$ cat src/rtl/seg_scan_rx.sv
// rtl/seg_scan_rx.sv - multiplexed 7-segment display scanner capturing a 4-digit BCD frame (optional dp capture: SEG_DP_EN)
module seg_scan_rx #(
    parameter int STABLE_CYC = 4
) (
    input  logic        clk,
    input  logic        rst,
    input  logic [7:0]  seg,
    input  logic [3:0]  dig_en,
    output logic [15:0] digits,
    output logic [3:0]  dp,
    output logic        out_valid,
    input  logic        out_ready,
    output logic        overrun
);

`ifdef SEG_DP_EN
    localparam int SW = 8;
`else
    localparam int SW = 7;
`endif

    localparam logic [7:0] ACC_CNT = 8'(STABLE_CYC - 2);
    localparam logic [7:0] SAT_CNT = 8'(STABLE_CYC);

    typedef enum logic {COLLECT, COMMIT} state_t;

    state_t        state, state_nx;
    logic [SW-1:0] seg_s, seg_p;
    logic [3:0]    en_s, en_p;
    logic [7:0]    cnt, cnt_nx;
    logic [3:0]    seen;
    logic [15:0]   slot;
    logic          same, accept, load;
    logic [3:0]    val;

`ifdef SEG_DP_EN
    logic [3:0] dps, dp_q;
    assign dp = dp_q;
`else
    logic unused_dp;
    assign unused_dp = seg[0];
    assign dp = 4'b0;
`endif

    function automatic logic [3:0] decode(input logic [6:0] p);
        case (p)
            7'b0000001: decode = 4'd0;
            7'b0011111: decode = 4'd1;
            7'b0100100: decode = 4'd2;
            7'b0001100: decode = 4'd3;
            7'b0011010: decode = 4'd4;
            7'b1001000: decode = 4'd5;
            7'b1000000: decode = 4'd6;
            7'b0011101: decode = 4'd7;
            7'b0000000: decode = 4'd8;
            7'b0001000: decode = 4'd9;
            default:    decode = 4'hF;
        endcase
    endfunction

    // A run counts only while the registered sample repeats and selects exactly one position.
    always_comb begin
        same   = (seg_s == seg_p) && (en_s == en_p) &&
                 (en_s != 4'b0) && ((en_s & (en_s - 4'd1)) == 4'b0);
        cnt_nx = 8'd0;
        if (same)
            cnt_nx = (cnt < SAT_CNT) ? cnt + 8'd1 : cnt;
        accept = same && (cnt == ACC_CNT);
        val    = decode(seg_s[SW-1 -: 7]);
    end

    always_comb begin
        state_nx = state;
        load     = 1'b0;
        case (state)
            COLLECT: if (seen == 4'b1111) state_nx = COMMIT;
            COMMIT: begin
                state_nx = COLLECT;
                load     = !out_valid || out_ready;
            end
            default: state_nx = COLLECT;
        endcase
    end

    always_ff @(posedge clk) begin
        if (rst) state <= COLLECT;
        else     state <= state_nx;
    end

    always_ff @(posedge clk) begin
        if (rst) begin
            seg_s     <= '1;
            seg_p     <= '1;
            en_s      <= 4'b0;
            en_p      <= 4'b0;
            cnt       <= 8'd0;
            seen      <= 4'b0;
            slot      <= 16'hFFFF;
            digits    <= 16'hFFFF;
            out_valid <= 1'b0;
            overrun   <= 1'b0;
`ifdef SEG_DP_EN
            dps       <= 4'b0;
            dp_q      <= 4'b0;
`endif
        end else begin
            seg_p <= seg_s;
            seg_s <= seg[7 -: SW];
            en_p  <= en_s;
            en_s  <= dig_en;
            cnt   <= cnt_nx;

            // The commit cycle starts a fresh frame, but an accept landing in it is kept.
            if (state == COMMIT)
                seen <= accept ? en_s : 4'b0;
            else if (accept)
                seen <= seen | en_s;

            if (accept) begin
                for (int i = 0; i < 4; i++) begin
                    if (en_s[i]) begin
                        slot[4*i +: 4] <= val;
`ifdef SEG_DP_EN
                        dps[i] <= !seg_s[0];
`endif
                    end
                end
            end

            if (load) begin
                digits    <= slot;
                out_valid <= 1'b1;
`ifdef SEG_DP_EN
                dp_q      <= dps;
`endif
            end else if (out_ready) begin
                out_valid <= 1'b0;
            end

            if (state == COMMIT && !load)
                overrun <= 1'b1;
        end
    end

endmodule

$ cat config.mk
export PLATFORM = asap7
export DESIGN_NAME = seg_scan_rx
export DESIGN_NICKNAME = d
export VERILOG_FILES = /design/src/rtl/seg_scan_rx.sv
export SDC_FILE = /design/constraint.sdc
export NUM_CORES = 1
export LEC_CHECK = 0
export ABC_AREA = 1
export BUFFER_PORTS_ARGS = -buffer_cell BUFx2_ASAP7_75t_R
export CORE_UTILIZATION = 35
export CORNER = WC
export DETAILED_ROUTE_END_ITERATION = 8
export PLACE_DENSITY = 0.55
export SLEW_MARGIN = 15
export SYNTH_ARGS = -nofsm -noshare
export SYNTH_HDL_FRONTEND = slang
export SYNTH_SLANG_ARGS = --single-unit
$ cat constraint.sdc
# times in ps, capacitances in fF
create_clock -name clk -period 840 [get_ports clk]
set_input_delay 84 -clock clk [delete_from_list [all_inputs] [get_ports clk]]
set_output_delay 84 -clock clk [all_outputs]
set_load 2 [all_outputs]
# Word-level counts from Yosys, hierarchy flattened
# Index checks and enable logic that the tools add are counted.
dict set report word_totals {
  ff_bits 69
  output_inout_bits 22
  word_cells 61
  in_bits 15
}
dict set report classes {
  reduce_logical 18
  order_cmp 1
  bitwise_logic 4
  n_addsub 2
  n_mux 9
  n_eq_ne 13
}
# op n
set ops {}
lappend ops {{$pmux 4 s10} 1}
lappend ops {{$eq 7x5->1 const B} 3}
lappend ops {{$eq 7x4->1 const B} 2}
lappend ops {{$eq 7x7->1 const B} 2}
lappend ops {{$mux 4} 3}
lappend ops {{$add 8x1->8 const B} 1}
lappend ops {{$eq 8x2->1 const B} 1}
lappend ops {{$lt 8x3->1 const B} 1}
lappend ops {{$reduce_and 2->1} 4}
lappend ops {{$eq 7x1->1 const B} 1}
lappend ops {{$eq 7x6->1 const B} 1}
lappend ops {{$eq 7x7->1} 1}
lappend ops {{$logic_not 7->1} 1}
lappend ops {{$logic_and 1x1->1} 5}
lappend ops {{$and 4x4->4} 1}
lappend ops {{$eq 4x4->1} 1}
lappend ops {{$eq 4x4->1 const B} 1}
lappend ops {{$logic_not 4->1} 1}
lappend ops {{$mux 1} 4}
lappend ops {{$or 4x4->4} 1}
lappend ops {{$reduce_bool 2->1} 2}
lappend ops {{$reduce_bool 4->1} 1}
lappend ops {{$sub 4x1->4 const B} 1}
lappend ops {{$logic_not 1->1} 2}
lappend ops {{4 further kinds} 5}

# Longest topological paths before layout
# Gate-level depths: netlist (run 1).
dict set report logic_depth {
  word_depth 7
  mapped_depth 10
  depth_no_buf 9
}

# Least setup slack after synthesis (run 1)
# No wires, ideal clock.
dict set report synth_timing {
  kind {reg-to-reg}
  start {reg en_s[0]}
  end {reg slot[13]}
  t_required_ps 810.0
  setup_time_ps 30.0
  period_less_slack_ps 385.9
  path_stages_with_launch 10
  arrival_ps 355.8
  n_path_buf 1
  slack_ps 454.1
  cell_sequence {DFFHQNx1 > BUFx12f > XNOR2x2 > NAND2x1 > NOR2x1 > NAND2x1 > NOR2x2 > NAND3x1 > NAND2x1 > NAND2x1}
}
dict set report synth_via {
  elab_chain_cells 6
  word_cells_on_any_way 10
  classes_between {1 x add/sub; 1 x eq/ne; 1 x bitwise; 7 x reduce/logical}
}
# item line
set synth_lines {}
lappend synth_lines {{start: declaration} 29} ;# logic [3:0] en_s, en_p;
lappend synth_lines {{start signal: assignment} 110} ;# en_s <= dig_en;
lappend synth_lines {{$sub 4x1->4 / $eq 4x4->1 (equally long branches)} {64, 63}}
lappend synth_lines {{$and 4x4->4 / $logic_and 1x1->1 (equally long branches)} {64, 63}}
lappend synth_lines {{$logic_not 4->1 / $logic_and 1x1->1 (equally long branches)} {64, 63}}
lappend synth_lines {{$logic_and 1x1->1 (*)} 64} ;# (en_s != 4'b0) && ((en_s & (en_s - 4'd1)) == 4'b0);
lappend synth_lines {{$logic_and 1x1->1 (*)} 68} ;# accept = same && (cnt == ACC_CNT);
lappend synth_lines {{$reduce_and 2->1 (no line) (*)} -}
lappend synth_lines {{end signal: indexed assignment} 122} ;# slot[4*i +: 4] <= val;
lappend synth_lines {{end: declaration} 32} ;# logic [15:0] slot;
# Every way passes the cells marked *; elsewhere a longest branch is shown, timed or not.
# A chain may end at the register's enable or synchronous reset.

# Worst setup path after layout (run 1)
dict set report layout_timing {
  start {reg seg_s[0]}
  end {reg slot[11]}
}
dict set report layout_via {
  elab_chain_cells 6
  word_cells_on_any_way 17
  classes_between {10 x eq/ne; 1 x mux; 6 x reduce/logical}
}
# item line
set layout_lines {}
lappend layout_lines {{start: declaration} 28} ;# logic [SW-1:0] seg_s, seg_p;
lappend layout_lines {{start signal: assignment} 108} ;# seg_s <= seg[7 -: SW];
lappend layout_lines {{$eq 7x7->1} 63} ;# same = (seg_s == seg_p) && (en_s == en_p) &&
lappend layout_lines {{$logic_and 1x1->1 (2 in a row)} 63}
lappend layout_lines {{$logic_and 1x1->1} 64}
lappend layout_lines {{$logic_and 1x1->1} 68}
lappend layout_lines {{$reduce_and 2->1 (no line)} -}
# Several ways; a longest one is shown, not always the timed one.

==> results of run 1 <==
## registers in the layout, indices dropped and copies added (netlist names)
register,count
digits,16
slot,16
cnt,8
seg_p,7
seg_s,7
en_p,4
en_s,4
seen,4
out_valid,1
overrun,1
state,1
## power groups by stage
stage	clock network [mW]	registers [mW]	logic (mW)
4_1_cts	0.0544	0.0798	0.0150
3_5_place_dp	0	0.0827	0.0150
5_1_grt	0.0571	0.0799	0.0160
2_1_floorplan	0	0.0809	0.0166
6_report	0.0528	0.0798	0.0151
3_3_place_gp	0	0.0826	0.0149
## layout make-up
class,instances,area [µm²]
Tie cell,4,0.175
Inverter,61,2.73
Timing Repair Buffer,34,2.57
Sequential cell,69,20.1
Multi-Input combinational cell,245,25.6
Clock buffer,14,1.68
Fill cell,738,87.6
Tap cell,88,2.57
## layer usage
layer / vias up / share of wire / global-route usage
M1: 1262 / - / -
M2: 1471 / 0.45 / 0.112
M3: 66 / 0.46 / 0.0942
M4: 24 / 0.061 / 0.0255
M5: 0 / 0.032 / 0.0182
M6: 0 / 0 / 0
M7: - / 0 / 0
## logic make-up after synthesis
family          count (synthesis)  synth area share
other cells                     1          0.000856
buf+inv                        86             0.104
flops                          69             0.394
simple gates                  153             0.290
compound gates                 70             0.142
xor+xnor                       22            0.0702
## final timing paths
check	start	endpoint	slack, ps	depth (start not counted)
worst max-delay path	seg_s[0]	slot[11]	383	9
worst max register to register	seg_s[0]	slot[11]	383	9
worst min-delay path	dig_en[0]	en_s[0]	22	2
worst min register to register	cnt[2]	cnt[2]	79	1
## synthesized netlist by cell type, drive strengths merged
| cell | instances | area share |
|---|---|---|
| OAI22 | 2 | 0.0057 |
| OA21 | 5 | 0.010 |
| AND4 | 2 | 0.0040 |
| TIELO | 1 | 0.00086 |
| AND3 | 8 | 0.014 |
| XOR2 | 12 | 0.038 |
| BUF | 25 | 0.050 |
| OR3 | 3 | 0.0051 |
| OR2 | 7 | 0.012 |
| AND5 | 1 | 0.0023 |
| INV | 61 | 0.053 |
| AOI21 | 18 | 0.041 |
| NAND2 | 65 | 0.12 |
| AOI22 | 2 | 0.0057 |
| XNOR2 | 10 | 0.032 |
| NAND3 | 8 | 0.025 |
| OA22 | 1 | 0.0029 |
| AO22 | 1 | 0.0026 |
| OAI21 | 7 | 0.016 |
| AO21 | 34 | 0.058 |
| NOR2 | 42 | 0.074 |
| NOR3 | 5 | 0.016 |
| DFFHQN | 69 | 0.39 |
| AND2 | 12 | 0.021 |
## worst max-delay path, cell delays in order (launching register included)
cell and delay [ps]:
DFFHQNx1_ASAP7_75t_R 135, NAND2x2_ASAP7_75t_R 51, NOR3x1_ASAP7_75t_R 37, NAND2x1_ASAP7_75t_R 48, INVx2_ASAP7_75t_R 22, NOR2x2_ASAP7_75t_R 21, NAND2x2_ASAP7_75t_R 22, OAI21x1_ASAP7_75t_R 48
NAND2x1_ASAP7_75t_R 27, NAND2x1_ASAP7_75t_R 23
## per-stage QoR
stage                     setup slack [ps]  power [mW]   util  instances
after floorplan                        454      0.0974      -        404
after global placement                 386      0.0976  0.374        499
after detailed placement               383      0.0977  0.374        499
after CTS                              380       0.149  0.386        513
after global routing                   358       0.153  0.388        515
final                                  383       0.148  0.388        515
==> flow_summary.rst, run 1 <==
.. list-table::
   :header-rows: 1

   * - Metric
     - Value
   * - Run status
     - finished clean
   * - Category of the worst setup path capture point
     - flop
   * - IR drop worst, VDD
     - 0.000639 V
   * - Total standard cell area after synthesis
     - 51.1 µm²
   * - Ratio of total power to cell area
     - 2660 nW/µm²
   * - Worst slack on hold paths
     - 22.4 ps
   * - Most common cell after layout, fill and taps aside
     - DFFHQNx1_ASAP7_75t_R
   * - Register area share after synthesis
     - 0.394
   * - CTS root buffer
     - BUFx4_ASAP7_75t_R
   * - Post-Route Skew
     - 6.08 ps
   * - Finish-stage setup viols
     - 0
   * - I/O pins
     - 37
   * - Combinational fraction of design power
     - 0.102
   * - Largest fanout on the critical path
     - 8
   * - Gr ovfl total
     - 0
   * - Amount of wire on M3 after detailed routing
     - 335 µm
   * - Achievable frequency
     - 2190 MHz
   * - Post-synthesis to final-layout area growth
     - 8.53%
   * - TritonCTS Buffers
     - 9
   * - Slew HR
     - 0.284
   * - Nets
     - 439
   * - Maximum buffer depth of the clock tree
     - 2
   * - Via count
     - 2823
   * - Routability Congestion
     - 0.525
   * - Final-report max-slew violation count
     - 0
   * - Static Leak
     - 635 nW
   * - Share of total power consumed by net switching
     - 0.231
   * - Final Hold Fails
     - 0
   * - Fraction of power consumed by sequential logic
     - 0.541
   * - Number of hold-repair buffers added at the cts stage
     - 0
   * - Syn avg cell area
     - 0.127 µm²
   * - Number of routed nets with antenna violations
     - 0
   * - Commonest non-fill, non-tap cells in the layout
     - DFFHQNx1_ASAP7_75t_R, NAND2x1_ASAP7_75t_R, INVx1_ASAP7_75t_R
   * - Global-route wire length before repair
     - 1260 µm
   * - Minimum clock period after layout
     - 457 ps
   * - Sum of negative setup slack
     - 0 ps
   * - MaxCap Viol Count
     - 0
   * - RSZ-0062 raised after global routing
     - false
   * - Synthesized instance count
     - 401
   * - Clock latency of the later-clocked register in the worst-skew pair
     - 92 ps
   * - Share of the clock period used by the worst path
     - 0.544
   * - Residual DRC
     - 0
   * - Synthesis warning total
     - 1
   * - Maximum number of pins on one net before global-route repair
     - 33
   * - Number of buffers inserted to repair setup after CTS
     - 0
   * - Sum of M4 wire segment lengths after detailed routing
     - 44 µm
   * - Number of levels the H-tree was split into
     - 3
   * - Ratio of routed vias to standard cells
     - 5.48
   * - Transition time at the pin with the least slew margin
     - 229 ps
   * - Placed wire-length estimate after detailed placement
     - 562 µm
   * - First-pass iteration count of the detailed router
     - 2
   * - Buffers on Ports
     - 31
   * - Initial Utilization
     - 0.357
   * - Die area
     - 198 µm²
   * - Core footprint
     - 143 µm²
   * - Worst path arrival time
     - 527 ps
   * - Clock-pin slew on the worst setup and hold paths
     - 31 ps
   * - Via count of the first global-routing pass
     - 2799
   * - CP Launch Type
     - flop
   * - Wl on M2
     - 324 µm
   * - Int Pwr
     - 113 µW
   * - Sw power
     - 34.1 µW
   * - Fraction of final layout cells with drive strength greater than 1
     - 0.237
   * - Chip Width
     - 14.1 µm
   * - CTS-repair resized insts
     - 0
   * - Hold crit path type
     - primary input to flop
   * - Post-route cell area
     - 55.5 µm²
   * - Cell area after placement
     - 53.6 µm²
   * - GR Util All Layers
     - 0.0508
   * - Crit Path Class
     - flop to flop
   * - Required time of the critical path
     - 911 ps
   * - Count of routing violations after the opening detailed-route iteration
     - 28
   * - Number of distinct library cell variants in the gate-level netlist after synthesis
     - 34
   * - Post-synthesis register bit count
     - 69
   * - Die outline height
     - 14.1 µm
   * - Antenna diodes
     - 0
   * - Part of the total power dissipated in the clock network
     - 0.357
   * - Clock tree from TritonCTS
     - done
   * - Avg WL per Cell
     - 1.41 µm
   * - Aggregate routed wire length
     - 727 µm
   * - CTS sink count
     - 69
   * - Number of cell rows
     - 44
Power figures use the tool's default switching activity.
==> run 2: changes to the inputs <==
- clock period: 840 -> 450 ps (I/O delays scaled with it)
==> run 2 against run 1 <==
  * Final cell count up 6.2%
  * Total power rose by 110%
  * Worst setup slack got worse by 360 ps
  * Via count up 2.9%
  * Count of clock-buffer cells in the layout unchanged
  * Critical path depth shrank 1
  * Largest power group unchanged
  * Register-to-register slack got worse by 360 ps
  * Clock power is 150% higher
  * Die area unchanged
  * Clock skew fell by 0.44 ps
  * First-iteration DRC count up 57%
  * Critical endpoint is now slot[14]
==> flow_summary.rst, run 2 (synthesis gave the netlist of run 1 again) <==
.. list-table::
   :header-rows: 1

   * - Metric
     - Value
   * - GR Util All Layers
     - 0.0515
   * - Number of routed nets with antenna violations
     - 0
   * - Finish-stage setup viols
     - 0
   * - Launching element of the worst setup path
     - seg_s[0]
   * - Residual DRC
     - 0
   * - Core footprint
     - 143 µm²
   * - Sum of negative setup slack
     - 0 ps
   * - Fraction of final layout cells with drive strength greater than 1
     - 0.292
   * - Number of placed cells counting well taps
     - 515
   * - Clock-pin slew on the worst setup and hold paths
     - 34 ps
   * - Hold crit path type
     - primary input to flop
   * - Largest registers in the final layout
     - digits x16, slot x16, cnt x8
   * - Achievable frequency
     - 2350 MHz
   * - CP Launch Type
     - flop
   * - Gr ovfl total
     - 0
   * - Number of non-filler instances in the completed layout
     - 547
   * - Maximum number of pins on one net before global-route repair
     - 35
   * - Sum of M4 wire segment lengths after detailed routing
     - 38 µm
   * - Slew HR
     - 0.445
   * - Die outline height
     - 14.1 µm
   * - Ratio of total power to cell area
     - 5290 nW/µm²
   * - Required time of the critical path
     - 520 ps
   * - MaxCap Viol Count
     - 0
   * - IR drop worst, VDD
     - 0.00177 V
   * - Wl on M2
     - 332 µm
   * - Minimum clock period after layout
     - 426 ps
   * - Cell area after placement
     - 55.0 µm²
   * - Final-report max-slew violation count
     - 0
   * - Share of the clock period used by the worst path
     - 0.948
   * - Nets
     - 469
   * - Transition time at the pin with the least slew margin
     - 177 ps
   * - Crit Path Class
     - flop to flop
   * - Chip Width
     - 14.1 µm
   * - Post-synthesis to final-layout area growth
     - 14.5%
   * - Number of buffers inserted to repair setup after CTS
     - 0
   * - Beginning of the worst hold path
     - dig_en[0]
   * - Clock latency of the later-clocked register in the worst-skew pair
     - 92 ps
   * - Number of levels the H-tree was split into
     - 3
   * - Antenna diodes
     - 0
   * - Amount of wire on M3 after detailed routing
     - 349 µm
   * - Routability Congestion
     - 0.530
   * - First-pass iteration count of the detailed router
     - 3
   * - Initial Utilization
     - 0.357
   * - RSZ-0062 raised after global routing
     - false
   * - CTS sink count
     - 69
   * - R2r worst-path depth
     - 8
   * - Clock tree from TritonCTS
     - done
   * - Aggregate routed wire length
     - 746 µm
   * - Number of cell rows
     - 44
   * - Static Leak
     - 691 nW
   * - Largest fanout on the critical path
     - 6
   * - Ratio of routed vias to standard cells
     - 5.31
   * - TritonCTS Buffers
     - 9
   * - Placed wire-length estimate after detailed placement
     - 574 µm
   * - Maximum buffer depth of the clock tree
     - 2
   * - Commonest non-fill, non-tap cells in the layout
     - DFFHQNx1_ASAP7_75t_R, BUFx2_ASAP7_75t_R, NAND2x1_ASAP7_75t_R
   * - Run status
     - finished clean
   * - Via count
     - 2905
   * - Post-route cell area
     - 58.5 µm²
   * - Die area
     - 198 µm²
   * - Number of cells on the worst hold path
     - 3
   * - Avg WL per Cell
     - 1.36 µm
   * - I/O pins
     - 37
   * - Final Hold Fails
     - 0
   * - Count of routing violations after the opening detailed-route iteration
     - 44
   * - Critical register-to-register path startpoint
     - seg_s[0]
   * - Global-route wire length before repair
     - 1280 µm
   * - Worst path arrival time
     - 497 ps
   * - Buffers on Ports
     - 31
   * - Most common cell after layout, fill and taps aside
     - DFFHQNx1_ASAP7_75t_R
   * - CTS root buffer
     - BUFx4_ASAP7_75t_R
   * - Via count of the first global-routing pass
     - 2886
   * - Post-Route Skew
     - 5.64 ps
   * - Category of the worst setup path capture point
     - flop
   * - Filler Cell Count
     - 742
-- run 2: worst paths after layout --
kind                   end  slack [ps]
setup reg to reg  slot[14]          24
hold / removal     en_s[0]           7
hold reg to reg     cnt[2]          79
setup / recovery  slot[14]          24
-- run 2: cell type report --
type	count	area (µm²)	area share
Clock buffer	14	2.19	0.0374
Clock inverter	2	0.190	0.00324
Inverter	61	2.73	0.0466
Multi-Input combinational cell	245	25.6	0.438
Sequential cell	69	20.1	0.344
Tap cell	88	2.57	0.0438
Tie cell	4	0.175	0.00299
Timing Repair Buffer	64	4.90	0.0837
-- run 2: per-stage QoR --
stage / utilization / total power [mW] / setup slack (ps) / hold WS [ps]
6_report: 0.409 / 0.310 / 23.6 / 7.04
5_1_grt: 0.409 / 0.319 / 0.393 / 0.286
4_1_cts: 0.407 / 0.313 / 15.5 / 1.11
3_5_place_dp: 0.384 / 0.184 / 17.6 / 78.2
3_3_place_gp: 0.384 / 0.183 / 22.5 / 77.7
2_1_floorplan: - / 0.181 / 64.1 / 55.9
-- run 2: critical path, stage by stage (launching register included) --
cell	delay [ps]
DFFHQNx1_ASAP7_75t_R	127
XNOR2x2_ASAP7_75t_R	73
NAND2x1_ASAP7_75t_R	20
NOR2x1_ASAP7_75t_R	21
NAND2x1_ASAP7_75t_R	26
NOR2x2_ASAP7_75t_R	34
NAND3x1_ASAP7_75t_R	52
AOI21x1_ASAP7_75t_R	27
NAND2x1_ASAP7_75t_R	23
-- run 2: power by group --
part / internal (mW) / switching, mW / leakage (nW)
registers: 0.144 / 0.00319 / 214
logic: 0.0162 / 0.0160 / 432
clock network: 0.0771 / 0.0529 / 44.9
-- run 2: repair_timing --
item / in CTS / in global routing
gates resized for setup: 0 / 1
endpoints found under the hold margin: 14 / 3
endpoints found under the setup margin: 0 / 2
hold buffers: 13 / 3
-- run 2: layer usage --
metal	vias up	track usage	share of wire
M1	1322	-	-
M2	1494	0.113	0.45
M3	63	0.0981	0.47
M4	26	0.0206	0.051
M5	0	0.0213	0.034
M6	0	0	0
M7	-	0	0
